===== src/rtl/rptr_empty_if.sv =====
// rptr_empty_if: read-side FIFO pointer/status bus between the read
// controller (slave) and its consumer plus write-pointer synchronizer (master).
interface rptr_empty_if #(parameter int ASIZE = 4);
  logic             rinc;
  logic             rempty;
  logic             ralmost_empty;
  logic             runderflow;
  logic [ASIZE-1:0] raddr;
  logic [ASIZE:0]   rlevel;
  logic [ASIZE:0]   rptr;
  logic [ASIZE:0]   rq2_wptr;
  modport master(output rinc, rq2_wptr,
                 input rempty, ralmost_empty, runderflow, raddr, rlevel, rptr);
  modport slave(input rinc, rq2_wptr,
                output rempty, ralmost_empty, runderflow, raddr, rlevel, rptr);
endinterface


===== src/rtl/rptr_empty.sv =====
// rptr_empty: read-domain pointer and empty/level/underflow status for an
// asynchronous FIFO; consumes the write pointer already synchronized to rclk.
module rptr_empty #(
  parameter int ASIZE     = 4,
  parameter int AE_THRESH = 2
) (
  input  logic       rclk,
  input  logic       rrst_n,
  rptr_empty_if.slave rif
);
  logic [ASIZE:0] rbin_q, rbin_d, rptr_q, rptr_d, rlevel_q, rlevel_d, wbin_s;
  logic           rempty_q, rempty_d, rae_q, rae_d, runder_q, runder_d;
  for (genvar i = 0; i <= ASIZE; i++) begin : g_g2b
    assign wbin_s[i] = ^rif.rq2_wptr[ASIZE:i];
  end
  // Empty and level both look at the next pointer so the last pop flags empty on its own edge.
  always_comb begin
    rbin_d   = rbin_q + (ASIZE+1)'(rif.rinc & ~rempty_q);
    rptr_d   = (rbin_d >> 1) ^ rbin_d;
    rempty_d = rptr_d == rif.rq2_wptr;
    rlevel_d = wbin_s - rbin_d;
    rae_d    = rlevel_d <= (ASIZE+1)'(AE_THRESH);
    runder_d = runder_q | (rif.rinc & rempty_q);
  end
  always_ff @(posedge rclk or negedge rrst_n)
    if (!rrst_n) begin
      rbin_q   <= '0;
      rptr_q   <= '0;
      rlevel_q <= '0;
      rempty_q <= 1'b1;
      rae_q    <= 1'b1;
      runder_q <= 1'b0;
    end else begin
      rbin_q   <= rbin_d;
      rptr_q   <= rptr_d;
      rlevel_q <= rlevel_d;
      rempty_q <= rempty_d;
      rae_q    <= rae_d;
      runder_q <= runder_d;
    end
  assign rif.raddr         = rbin_q[ASIZE-1:0];
  assign rif.rptr          = rptr_q;
  assign rif.rlevel        = rlevel_q;
  assign rif.rempty        = rempty_q;
  assign rif.ralmost_empty = rae_q;
  assign rif.runderflow    = runder_q;
endmodule


===== src/flat_wrapper.sv =====
// flat-port wrapper written by rule: the top's interface ports become plain ports
module rptr_empty_flat 
#(
  parameter int ASIZE     = 4,
  parameter int AE_THRESH = 2
)
  (rclk, rrst_n, rif_rinc, rif_rq2_wptr, rif_rempty, rif_ralmost_empty, rif_runderflow, rif_raddr, rif_rlevel, rif_rptr);
  rptr_empty_if #(.ASIZE(ASIZE)) rif_i ();
  input  logic rclk;
  input  logic rrst_n;
  input wire logic [$bits(rif_i.rinc)-1:0] rif_rinc;
  input wire logic [$bits(rif_i.rq2_wptr)-1:0] rif_rq2_wptr;
  output wire logic [$bits(rif_i.rempty)-1:0] rif_rempty;
  output wire logic [$bits(rif_i.ralmost_empty)-1:0] rif_ralmost_empty;
  output wire logic [$bits(rif_i.runderflow)-1:0] rif_runderflow;
  output wire logic [$bits(rif_i.raddr)-1:0] rif_raddr;
  output wire logic [$bits(rif_i.rlevel)-1:0] rif_rlevel;
  output wire logic [$bits(rif_i.rptr)-1:0] rif_rptr;
  assign rif_i.rinc = rif_rinc;
  assign rif_i.rq2_wptr = rif_rq2_wptr;
  assign rif_rempty = rif_i.rempty;
  assign rif_ralmost_empty = rif_i.ralmost_empty;
  assign rif_runderflow = rif_i.runderflow;
  assign rif_raddr = rif_i.raddr;
  assign rif_rlevel = rif_i.rlevel;
  assign rif_rptr = rif_i.rptr;
  rptr_empty #(.ASIZE(ASIZE), .AE_THRESH(AE_THRESH)) u_core (.rclk(rclk), .rrst_n(rrst_n), .rif(rif_i));
endmodule

===== config.mk =====
export PLATFORM = asap7
export DESIGN_NAME = rptr_empty_flat
export DESIGN_NICKNAME = d
export VERILOG_FILES = /design/src/rtl/rptr_empty_if.sv /design/src/rtl/rptr_empty.sv /design/src/flat_wrapper.sv
export SDC_FILE = /design/constraint.sdc
export NUM_CORES = 1
export LEC_CHECK = 0
export BUFFER_PORTS_ARGS = -buffer_cell BUFx4_ASAP7_75t_R
export CORE_MARGIN = 2
export CORE_UTILIZATION = 55
export CORNER = TC
export CTS_CLUSTER_DIAMETER = 8
export DETAILED_ROUTE_END_ITERATION = 16
export PLACE_DENSITY = 0.85
export SYNTH_ARGS = -nofsm -noshare
export SYNTH_HDL_FRONTEND = slang
export SYNTH_SLANG_ARGS = --single-unit

===== constraint.sdc =====
# times in ps, capacitances in fF
create_clock -name rclk -period 695 [get_ports rclk]
set_input_delay 0 -clock rclk [delete_from_list [all_inputs] [get_ports rclk]]
set_output_delay 0 -clock rclk [all_outputs]
set_load 1 [all_outputs]

# Word level (Yosys, flattened, before mapping)
# Cells that the tools add are included.
[classes] n_addsub=2 order_cmp=1 eq_ne=1 n_bitwise=5 n_reduce_logical=4
[ops] operator="5-bit adder" n=1
[ops] operator="1-bit by 5-bit AND with 5-bit output" n=1
[ops] operator="5-bit equality test" n=1
[ops] operator="5-bit by 2-bit less-or-equal comparator with 1-bit output (second input constant)" n=1
[ops] operator="1-bit inverter with 5-bit output" n=1
[ops] operator="5-bit parity" n=1
[ops] operator="5-bit subtractor" n=1
[ops] operator="4-bit by 5-bit bitwise XOR with 5-bit output" n=1
[ops] operator="4-bit parity" n=1
[ops] operator="3-bit parity" n=1
[ops] operator="2-bit parity" n=1
[ops] operator="1-bit AND" n=1
[ops] operator="1-bit bitwise OR" n=1
[totals] regBits=18 in_bits=8 output_inout_bits=17 wordCells=19

# Logic depth before layout (Yosys ltp)
# Gate-level depths: netlist (run 1).
[logic_depth] depth_word=5 mapped_depth=12 mapped_depth_nobuf=12

# Worst setup path before layout (run 1)
# No wires, ideal clock.
[synth_timing] path_kind="register to register" from="register u_core.rempty_q, in the netlist u_core.rif.rempty" to="register u_core.rae_q, in the netlist u_core.rif.ralmost_empty" setup_ps=26.3 arrival_ps=351.4 path_slack_ps=317.2 path_stages_with_launch=12 path_buffers=0 cell_sequence="DFFASRHQNx1 > NAND2x1 > XNOR2x2 > INVx1 > OR2x4 > FAx1 > INVx1 > FAx1 > XNOR2x2 > XNOR2x2 > OR2x2 > AOI211x1"
[synth_between] elab_chain_len=5
[synth_rtl] element="start, declared" line="rptr_empty.sv:12" rtl="logic rempty_q, rempty_d, rae_q, rae_d, runder_q, runder_d;"
[synth_rtl] element="start signal, assigned" line="rptr_empty.sv:37" rtl="rempty_q <= rempty_d;"
[synth_rtl] element="1-bit inverter with 5-bit output" line="rptr_empty.sv:18" rtl="rbin_d = rbin_q + (ASIZE+1)'(rif.rinc & ~rempty_q);"
[synth_rtl] element="1-bit by 5-bit AND with 5-bit output" line="rptr_empty.sv:18"
[synth_rtl] element="5-bit adder" line="rptr_empty.sv:18"
[synth_rtl] element="net u_core.rbin_d[0]" line="rptr_empty.sv:11" rtl="logic [ASIZE:0] rbin_q, rbin_d, rptr_q, rptr_d, rlevel_q, rlevel_d, wbin_s;"
[synth_rtl] element="5-bit subtractor" line="rptr_empty.sv:21" rtl="rlevel_d = wbin_s - rbin_d;"
[synth_rtl] element="net u_core.rlevel_d[3]" line="rptr_empty.sv:11"
[synth_rtl] element="5-bit by 2-bit less-or-equal comparator with 1-bit output" line="rptr_empty.sv:22" rtl="rae_d = rlevel_d <= (ASIZE+1)'(AE_THRESH);"
[synth_rtl] element="net u_core.rae_d" line="rptr_empty.sv:12"
[synth_rtl] element="end signal, assigned" line="rptr_empty.sv:38" rtl="rae_q <= rae_d;"
[synth_rtl] element="end, declared" line="rptr_empty.sv:12"
# The timed path passes the listed nets, and every way through them passes these cells.

# Worst setup path in the final report (run 1)
# Ends and elaborated chain as after synthesis.

==> impl_metrics.json, run 1 <==
{
  "place_ws_ps": 294,
  "viasPerCell": 5.33,
  "power_switching_uw": 74.2,
  "grt_pass1_vias": 921,
  "stdcell_count": 180,
  "cp.arrival_ps": 421,
  "track_usage_pct": 4.19,
  "timing.final.ws_setup_ps": 303,
  "path_class": "reg2reg",
  "die-area_um2": 83.1,
  "cp_max_fo": 6,
  "place.port_buffers": 24,
  "ys_seq_elements": 17,
  "vias": 960,
  "power_frac_seq_pct": 28.9,
  "die_h_um": 9.12,
  "worstSetupEndpointType": "flop",
  "cp.required_ps": 724,
  "nFillCells": 115,
  "routabilityCongestion": 0.505,
  "synth_commonest_cells": "INVx1 (27), DFFASRHQNx1 (17), XNOR2x2 (14), OR2x2 (4)",
  "netSwitchingFraction_pct": 35.5,
  "finalSetupViolCount": 0,
  "cp_num_buf_inv": 2,
  "min_period_ps": 392,
  "yosysTopAreaCell": "DFFASRHQNx1",
  "cts_buffer_depth": 2,
  "htree_levels": 1,
  "core-area_um2": 24.4,
  "crit_top_cell": "XNOR2x2",
  "synth_ff_type": "DFFASRHQNx1",
  "hold_path.class": "in2reg",
  "first_pass_iters": 3,
  "post_cts.resized_instances": 0,
  "cap_violations": 0,
  "cts_made_buffers": 3,
  "crit_path_top_delay_cell": "DFFASRHQNx1",
  "drc": 0,
  "hold_violations": 0,
  "worst_pin_slew_ps": 80.1,
  "cp-start-kind": "flop",
  "power_frac_clock_pct": 7.0,
  "num_antenna_cells": 0,
  "area_delta_synth_final_pct": 34.2,
  "fp-row-count": 18,
  "dr.first_iter.drc_count": 14,
  "cts_root_buffer": "BUFx2",
  "skew_ps": 3.74,
  "grt_max_degree": 18,
  "worst_ir_drop_vdd_uv": 4470,
  "start_util_pct": 59.0,
  "dpl.cell_count": 170,
  "rsz0062_at_grt": "no",
  "antenna_left": 0,
  "routed_wire_length_per_instance_um": 1.47,
  "crit_path_cell_trace": "NAND2x1 -> XNOR2x2 -> INVx1 -> OR2x4 -> FAx1 -> INVx1 -> FAx1 -> XNOR2x2 -> XNOR2x2 -> OR2x2 -> AOI211x1",
  "synth_top_area_share_pct": 44.7,
  "clk_latency_ps": 44,
  "intPower_uw": 135,
  "yosysMostFrequentCell": "INVx1",
  "timing.final.crit_share_pct": 56.4,
  "max_freq_mhz": 2550,
  "powerDensity_mw_per_mm2": 10800,
  "p_comb_share_pct": 64.0,
  "leakage_nw": 12.2,
  "syn_area_um2": 14.4,
  "synthDistinctLibCells": 24,
  "tns_ps": 0,
  "syn_area_per_cell_um2": 0.153,
  "total_power_uw": 209,
  "cts_tree": "built",
  "yosys_warnings": 1,
  "cpPeakStageDelay_ps": 77,
  "drt_wl_total_um": 265,
  "status": "finished clean",
  "final_max_slew_viol_count": 0,
  "final_layout_size_suffix_gt1_share_pct": 45.1,
  "clk_pin_slew_worst_paths_ps": 29,
  "slew_headroom_pct": 75.0,
  "io_pins": 25,
  "cts_sinks": 17,
  "synthArstFlopShare_pct": 100,
  "seq_area_frac_synth_pct": 44.7,
  "cp_top_family": "XOR/XNOR gates",
  "die_w_um": 9.12,
  "grt_pass1_wl_um": 435,
  "hpwlAfterDp_um": 221,
  "netlist_instances": 94,
  "synthTopCellsByArea": "DFFASRHQNx1 (45%), XNOR2x2 (16%), INVx1 (8.2%), XOR2x2 (3.3%), OA31x2 (3.0%)",
  "gr-total-overflow": 0,
  "finish.net_count": 155
}
-- cells in the final DEF (no fill, tap or decap), types with 2 or more instances in the layout --
cell type | netlist | layout
INVx1 | 27 | 27
TIEHIx1 | 1 | 17
XOR2x2 | 3 | 3
XNOR2x2 | 14 | 14
BUFx4 | 0 | 24
OA31x2 | 2 | 2
NOR2x1 | 3 | 3
FAx1 | 2 | 2
DFFASRHQNx1 | 17 | 17
AND4x1 | 2 | 2
OA211x2 | 2 | 2
BUFx2 | 0 | 10
NAND2x1 | 2 | 2
AND3x1 | 2 | 2
OR2x2 | 4 | 4
OA21x2 | 3 | 3
-- kinds of logic after synthesis --
kind of cell	after synthesis	synth area share, %
adders and majority gates	2	2.83
xor gates and xnor gates	19	21.4
and+or+nand+nor	18	13.0
buffers and inverters	27	8.20
DFF	17	44.7
AOI/OAI and AO/OA	10	9.62
other	1	0.304
-- layout make-up --
class	count	area, um2	area share [%]
Tap cell	36	1.05	5.43
Timing Repair Buffer	30	2.89	14.9
Inverter	27	1.18	6.11
Multi-Input combinational cell	49	6.74	34.8
Sequential cell	17	6.44	33.3
Clock buffer	4	0.292	1.51
Tie cell	17	0.744	3.85
-- sequential cells by signal (all words and copies together) (netlist names) --
| name | cells |
|---|---|
| u_core.rif.rempty | 1 |
| u_core.rbin_q | 5 |
| u_core.rif.ralmost_empty | 1 |
| u_core.rif.rptr | 4 |
| u_core.rif.runderflow | 1 |
| u_core.rif.rlevel | 5 |
-- power groups by stage --
stage,sequential [mW],combinational (mW),clock (mW)
floorplan,0.0604,0.0995,0
global placement,0.0612,0.132,0
detailed placement,0.0617,0.134,0
CTS,0.0606,0.135,0.0147
global route,0.0615,0.141,0.0156
finish,0.0605,0.134,0.0147
-- final timing paths --
| kind | start | to | slack (ps) | cells past startpoint |
|---|---|---|---|---|
| max reg2reg | u_core.rif.rempty | u_core.rif.ralmost_empty | 303 | 11 |
| min | rif_rq2_wptr[3] | u_core.rif.rempty | 8 | 3 |
| min reg2reg | u_core.rif.runderflow | u_core.rif.runderflow | 67 | 2 |
| min in group asynchronous | rrst_n | u_core.rbin_q[2] | 10 | 4 |
| max in group asynchronous | rrst_n | u_core.rif.ralmost_empty | 636 | 4 |
| max | u_core.rif.rempty | u_core.rif.ralmost_empty | 303 | 11 |
-- worst reg2reg max path, stage by stage, from the launching register on --
cell and delay, ps:
DFFASRHQNx1 77, NAND2x1 38, XNOR2x2 36, INVx1 13
OR2x4 34, FAx1 21, INVx1 24, FAx1 29
XNOR2x2 42, XNOR2x2 27, OR2x2 23, AOI211x1 13
-- metrics by stage --
| step | utilization (%) | area (um2) | hold slack, ps |
|---|---|---|---|
| after global routing | 79.2 | 19.3 | 8.00 |
| final | 79.2 | 19.3 | 8.27 |
| after global placement | 76.2 | 18.6 | 8.36 |
| after floorplan | - | 15.1 | -26.7 |
| after CTS | 78.9 | 19.3 | 0.00516 |
| after detailed placement | 76.2 | 18.6 | 8.55 |
-- what timing repair did --
| action | in CTS | in global routing |
|---|---|---|
| hold buffers | 5 | 1 |
| setup buffers | 0 | 0 |
| endpoints found under the hold margin | 19 | 1 |
-- layer usage --
metal	GRT usage [%]	wire length, um
M7	0	0
M6	0	0
M5	1.49	12
M4	2.28	35
M3	9.08	138
M2	7.49	79
Power figures use the tool's default switching activity.
==> run 2, diff against run 1 <==
--- a/config.mk
+++ b/config.mk
@@ -7,11 +7,11 @@
 export LEC_CHECK = 0
 export BUFFER_PORTS_ARGS = -buffer_cell BUFx4_ASAP7_75t_R
 export CORE_MARGIN = 2
-export CORE_UTILIZATION = 55
+export CORE_UTILIZATION = 54
 export CORNER = TC
 export CTS_CLUSTER_DIAMETER = 8
 export DETAILED_ROUTE_END_ITERATION = 16
-export PLACE_DENSITY = 0.85
+export PLACE_DENSITY = 0.83
 export SYNTH_ARGS = -nofsm -noshare
 export SYNTH_HDL_FRONTEND = slang
 export SYNTH_SLANG_ARGS = --single-unit
==> constraint.sdc (replaced) <==
# times in ps, capacitances in fF
create_clock -name rclk -period 380 [get_ports rclk]
set_input_delay 0 -clock rclk [delete_from_list [all_inputs] [get_ports rclk]]
set_output_delay 0 -clock rclk [all_outputs]
set_load 1 [all_outputs]
==> impl_metrics.json, run 2 (synthesis results as in run 1) <==
{
  "htree_levels": 1,
  "cp-endpoint": "u_core.rif.ralmost_empty",
  "drt_wl_total_um": 258,
  "timing.final.ws_setup_ps": 18.2,
  "top_usage_layer": "M3",
  "num_antenna_cells": 0,
  "reg2reg_setup_slack_ps": 18,
  "hold_violations": 0,
  "io_pins": 25,
  "grt_use_m3_pct": 8.14,
  "slew_headroom_pct": 74.8,
  "track_usage_pct": 3.88,
  "routabilityCongestion": 0.521,
  "first_pass_iters": 2,
  "die_w_um": 9.16,
  "cp_max_fo": 3,
  "cp.arrival_ps": 388,
  "worstSetupEndpointType": "flop",
  "cp.required_ps": 406,
  "cts_setup_buffers": 0,
  "finish.net_count": 162,
  "hold_path.class": "in2async",
  "r2r_end": "u_core.rif.ralmost_empty",
  "dr.first_iter.drc_count": 39,
  "grt_pass1_wl_um": 429,
  "final_layout_size_suffix_gt1_share_pct": 48.3,
  "tns_ps": 0,
  "clk_latency_ps": 44,
  "power_frac_clock_pct": 6.8,
  "cts_root_buffer": "BUFx2",
  "crit_cells": 11,
  "clk_pin_slew_worst_paths_ps": 29,
  "cp-start-kind": "flop",
  "place_ws_ps": -11.8,
  "use_m4_pct": 2.27,
  "cts_buffer_depth": 2,
  "final_max_slew_viol_count": 0,
  "crit_path_top_delay_cell": "DFFASRHQNx1",
  "crit_top_cell": "XNOR2x2",
  "fp-row-count": 18,
  "crit_path_cell_trace": "NAND2x1 -> XNOR2x2 -> INVx2 -> OR2x4 -> FAx1 -> INVx1 -> FAx1 -> XNOR2x2 -> XNOR2x2 -> OR2x2 -> AOI211x1",
  "viasPerCell": 5.08,
  "start_util_pct": 58.4,
  "max_freq_mhz": 2760,
  "grt_pass1_vias": 923,
  "netSwitchingFraction_pct": 34.9,
  "powerDensity_mw_per_mm2": 19500,
  "p_comb_share_pct": 65.2,
  "cts_sinks": 17,
  "vias": 950,
  "cp_top_family": "XOR/XNOR gates",
  "path_class": "reg2reg",
  "worst_ir_drop_vdd_uv": 8520,
  "min_period_ps": 362,
  "die_h_um": 9.16,
  "skew_ps": 3.36,
  "r2r-start": "u_core.rif.rempty",
  "startpoint": "u_core.rif.rempty",
  "finalSetupViolCount": 0,
  "cts_tree": "built",
  "drc": 0,
  "intPower_uw": 253,
  "timing.final.crit_share_pct": 95.2,
  "final_common_cell": "INVx1",
  "worst_pin_slew_ps": 80.6,
  "routed_wire_length_per_instance_um": 1.38,
  "cap_violations": 0,
  "grt_max_degree": 18,
  "gr-total-overflow": 0,
  "hpwlAfterDp_um": 224,
  "die-area_um2": 84.0,
  "cts_made_buffers": 3,
  "r2r_cells": 11,
  "place.port_buffers": 24,
  "mostFrequentLayoutCells": "INVx1 (26), BUFx4 (24), DFFASRHQNx1 (17), TIEHIx1 (17), XNOR2x2 (14)",
  "core-area_um2": 24.7,
  "nFillCells": 128,
  "cp_num_buf_inv": 2,
  "area_delta_synth_final_pct": 38.7,
  "power_frac_seq_pct": 28.0,
  "leakage_nw": 13.1,
  "antenna_left": 0,
  "rsz0062_at_grt": "no",
  "cpPeakStageDelay_ps": 68,
  "use_m2_pct": 6.91,
  "power_switching_uw": 136,
  "status": "finished clean"
}
## run 2: changes by cell type in the layout (fill, tap and decap cells not counted), sizes merged
cell / previous run / this run
BUF: 34 / 41
## run 2: cell type report
cell class / count / area (um2) / area share, %
clock buffers: 4 / 0.292 / 1.46
inverters: 27 / 1.20 / 5.99
multi-input cells: 49 / 6.74 / 33.7
flip-flops and latches: 17 / 6.44 / 32.3
well taps: 36 / 1.05 / 5.26
tie cells: 17 / 0.744 / 3.72
repair buffers: 37 / 3.51 / 17.6
## run 2: worst register-to-register path: stages, from the launching register on
cell and delay [ps]:
DFFASRHQNx1 68, NAND2x1 27, XNOR2x2 30, INVx2 9
OR2x4 32, FAx1 20, INVx1 23, FAx1 28
XNOR2x2 42, XNOR2x2 27, OR2x2 24, AOI211x1 13
## run 2: routing by layer
metal,routed length (um),vias up
M7,0,-
M2,85,508
M5,11,0
M1,-,373
M3,132,52
M6,0,0
M4,29,17
## run 2: power groups by stage
stage                     Combinational [mW]  Sequential, mW  Clock, mW
final                                  0.253           0.109     0.0264
after global routing                   0.267           0.111     0.0284
after CTS                              0.256           0.109     0.0268
after detailed placement               0.255           0.111          0
after global placement                 0.252           0.110          0
after floorplan                        0.182           0.110          0
## run 2: worst min-delay path by stage
stage | startpoint | end | slack (ps) | cells after the start
floorplan | rrst_n | u_core.rif.ralmost_empty | -27 | 0
CTS | rrst_n | u_core.rbin_q[4] | 11 | 4
global route | rrst_n | u_core.rbin_q[4] | 10 | 4
global placement | rrst_n | u_core.rbin_q[4] | 8 | 1
detailed placement | rrst_n | u_core.rbin_q[4] | 9 | 1
finish | rrst_n | u_core.rbin_q[4] | 9 | 4
## run 2: what timing repair did
action                     4_1_cts  5_1_grt
setup endpoints to repair        0        1
hold buffers                     5        0
hold endpoints to repair        18        0
resized for setup                0        1
## run 2: through the flow
stage          hold slack, ps  util, %  instances  power, mW  area, um2
4_1_cts                  11.2     80.9        187      0.392       20.0
5_1_grt                  10.2     81.0        187      0.406       20.0
3_3_place_gp             8.27     78.3        178      0.361       19.3
3_5_place_dp             8.67     78.3        178      0.365       19.3
6_report                 8.81     81.0        187      0.389       20.0
2_1_floorplan           -26.7        -        110      0.292       15.1
==> run 3, diff against run 2 <==
--- a/config.mk
+++ b/config.mk
@@ -5,9 +5,10 @@
 export SDC_FILE = /design/constraint.sdc
 export NUM_CORES = 1
 export LEC_CHECK = 0
+export ABC_AREA = 1
 export BUFFER_PORTS_ARGS = -buffer_cell BUFx4_ASAP7_75t_R
-export CORE_MARGIN = 2
-export CORE_UTILIZATION = 54
+export CORE_MARGIN = 1
+export CORE_UTILIZATION = 55
 export CORNER = TC
 export CTS_CLUSTER_DIAMETER = 8
 export DETAILED_ROUTE_END_ITERATION = 16
==> impl_metrics.json, run 3 <==
{
  "status": "finished clean",
  "place.port_buffers": 24,
  "grt_pass1_vias": 1128,
  "dr.first_iter.drc_count": 11,
  "cp.arrival_ps": 390,
  "timing.final.ws_setup_ps": 20.1,
  "rsz0062_at_grt": "no",
  "finish.net_count": 185,
  "die_h_um": 7.62,
  "finalSetupViolCount": 0,
  "skew_ps": 3.61,
  "drc": 0,
  "cp.required_ps": 410,
  "drt_wl_total_um": 284,
  "cts_root_buffer": "BUFx2",
  "io_pins": 25,
  "gr-total-overflow": 0,
  "cts_sinks": 17,
  "final_layout_size_suffix_gt1_share_pct": 40.2,
  "dpl.cell_count": 202,
  "m4_wirelength_um": 23,
  "cpPeakStageDelay_ps": 76,
  "area_delta_synth_final_pct": 31.3,
  "cts_buffer_depth": 2,
  "syn_area_per_cell_um2": 0.143,
  "reg2reg_setup_slack_ps": 20,
  "cts_made_buffers": 3,
  "cts_tree": "built",
  "stdcell_count": 214,
  "die_w_um": 7.62,
  "synthArstFlopShare_pct": 100,
  "grt_pass1_wl_um": 507,
  "antenna_left": 0,
  "yosysTopAreaCell": "DFFASRHQNx1",
  "crit_path_top_delay_cell": "DFFASRHQNx1",
  "worstSetupEndpointType": "flop",
  "cp-start-kind": "flop",
  "place_ws_ps": 15.6,
  "htree_levels": 1,
  "yosysMostFrequentCell": "INVx1",
  "final_max_slew_viol_count": 0,
  "synth_top_area_share_pct": 37.1,
  "grt_max_degree": 18,
  "synthDistinctLibCells": 21,
  "routabilityCongestion": 0.457,
  "m2_length_um": 86,
  "hold_path.class": "in2async",
  "cp_max_fo": 3,
  "synth_commonest_cells": "INVx1 (30), DFFASRHQNx1 (17), XOR2x2 (11), NAND2x1 (9)",
  "dr_wl_m3_um": 158,
  "clk_latency_ps": 45,
  "powerDensity_mw_per_mm2": 18400,
  "path_class": "reg2reg",
  "synthTopCellsByArea": "DFFASRHQNx1 (37%), XOR2x2 (10%), INVx1 (7.6%), OAI21x1 (5.4%), NAND3x1 (4.6%)",
  "viasPerCell": 5.10,
  "max_freq_mhz": 2780,
  "clk_pin_slew_worst_paths_ps": 32,
  "min_period_ps": 360,
  "routed_wire_length_per_instance_um": 1.33,
  "netlist_instances": 121,
  "mostFrequentLayoutCells": "INVx1 (30), BUFx4 (24), DFFASRHQNx1 (17), TIEHIx1 (17), XOR2x2 (11)",
  "core-area_um2": 30.0,
  "syn_area_um2": 17.4,
  "first_pass_iters": 3,
  "die-area_um2": 58.0,
  "hold_violations": 0,
  "yosys_warnings": 1,
  "synth_ff_type": "DFFASRHQNx1",
  "fp-row-count": 20,
  "cap_violations": 0,
  "timing.final.crit_share_pct": 94.7,
  "tns_ps": 0,
  "hpwlAfterDp_um": 240,
  "worst_ir_drop_vdd_uv": 9550,
  "num_antenna_cells": 0,
  "seq_area_frac_synth_pct": 37.1,
  "vias": 1092,
  "start_util_pct": 57.8,
  "post_cts.resized_instances": 0,
  "nFillCells": 148,
  "worst_pin_slew_ps": 77.3,
  "final_common_cell": "INVx1",
  "final_util_pct": 75.8,
  "slew_headroom_pct": 75.9,
  "track_usage_pct": 6.83,
  "crit_path_cell_trace": "NAND2x2 -> AND2x2 -> NOR2x1 -> NAND3x2 -> FAx1 -> INVx1 -> FAx1 -> INVx1 -> AOI21x1 -> NAND2x1 -> NOR2x2",
  "leakage_nw": 14.5,
  "ys_seq_elements": 17
}
run 3: final cells by class:
class / instances / area [um2] / share of cell area (%)
Sequential cell: 17 / 6.44 / 28.3
Multi-Input combinational cell: 68 / 9.21 / 40.5
Inverter: 34 / 1.56 / 6.85
Tie cell: 17 / 0.744 / 3.27
Tap cell: 40 / 1.17 / 5.12
Timing Repair Buffer: 34 / 3.22 / 14.1
Clock buffer: 4 / 0.423 / 1.86
run 3: path summary, 6_finish.rpt:
| path | startpoint | to | cells after the start |
|---|---|---|---|
| worst max register to register | u_core.rif.rempty | u_core.rif.ralmost_empty | 11 |
| worst min-delay path | rrst_n | u_core.rif.rptr[0] | 4 |
| max in group asynchronous | rrst_n | u_core.rif.rempty | 4 |
| worst min register to register | u_core.rif.runderflow | u_core.rif.runderflow | 2 |
| min in group rclk | rif_rq2_wptr[1] | u_core.rif.rempty | 5 |
| worst max-delay path | u_core.rif.rempty | u_core.rif.ralmost_empty | 11 |
run 3: metal layers:
metal	GRT usage (%)	part of all wire, %	vias up
M5	3.17	5.6	0
M7	0	0	-
M3	15.0	56	56
M6	0	0	0
M2	13.1	30	587
M4	1.91	8.1	17
M1	-	-	432
run 3: worst max-delay path: cells and delay by family, from the launching register on:
family	cells	cell delay (ps)
flops	1	76
fa+ha+maj	2	76
simple gates	6	135
compound gates	1	17
buf+inv	2	41
run 3: repair_timing:
item	in CTS	in global routing
endpoints found under the setup margin	0	1
setup buffers	0	1
endpoints found under the hold margin	19	0
hold buffers	7	0
run 3: where the power goes:
group / switching [mW] / internal [mW] / leakage (nW) / total (mW)
clock network: 0.0175 / 0.0191 / 0.512 / 0.0366
registers: 0.0184 / 0.0918 / 3.00 / 0.110
logic: 0.144 / 0.129 / 11.0 / 0.272
run 3: through the flow:
stage,total power [mW],hold WS [ps],instance area [um2]
final,0.419,9.71,22.8
after global routing,0.436,11.3,22.8
after CTS,0.420,9.92,22.7
after detailed placement,0.383,8.73,21.8
after global placement,0.378,8.97,21.8
after floorplan,0.316,-26.7,18.1
run 3: cell families after synthesis:
logic type               synth area share [%]
AO/OA/AOI/OAI                            8.57
XOR/XNOR                                 12.9
adder cells (fa/ha/maj)                  2.35
buffers and inverters                    9.50
flip-flops                               37.1
other                                   0.252
AND/OR/NAND/NOR                          29.2
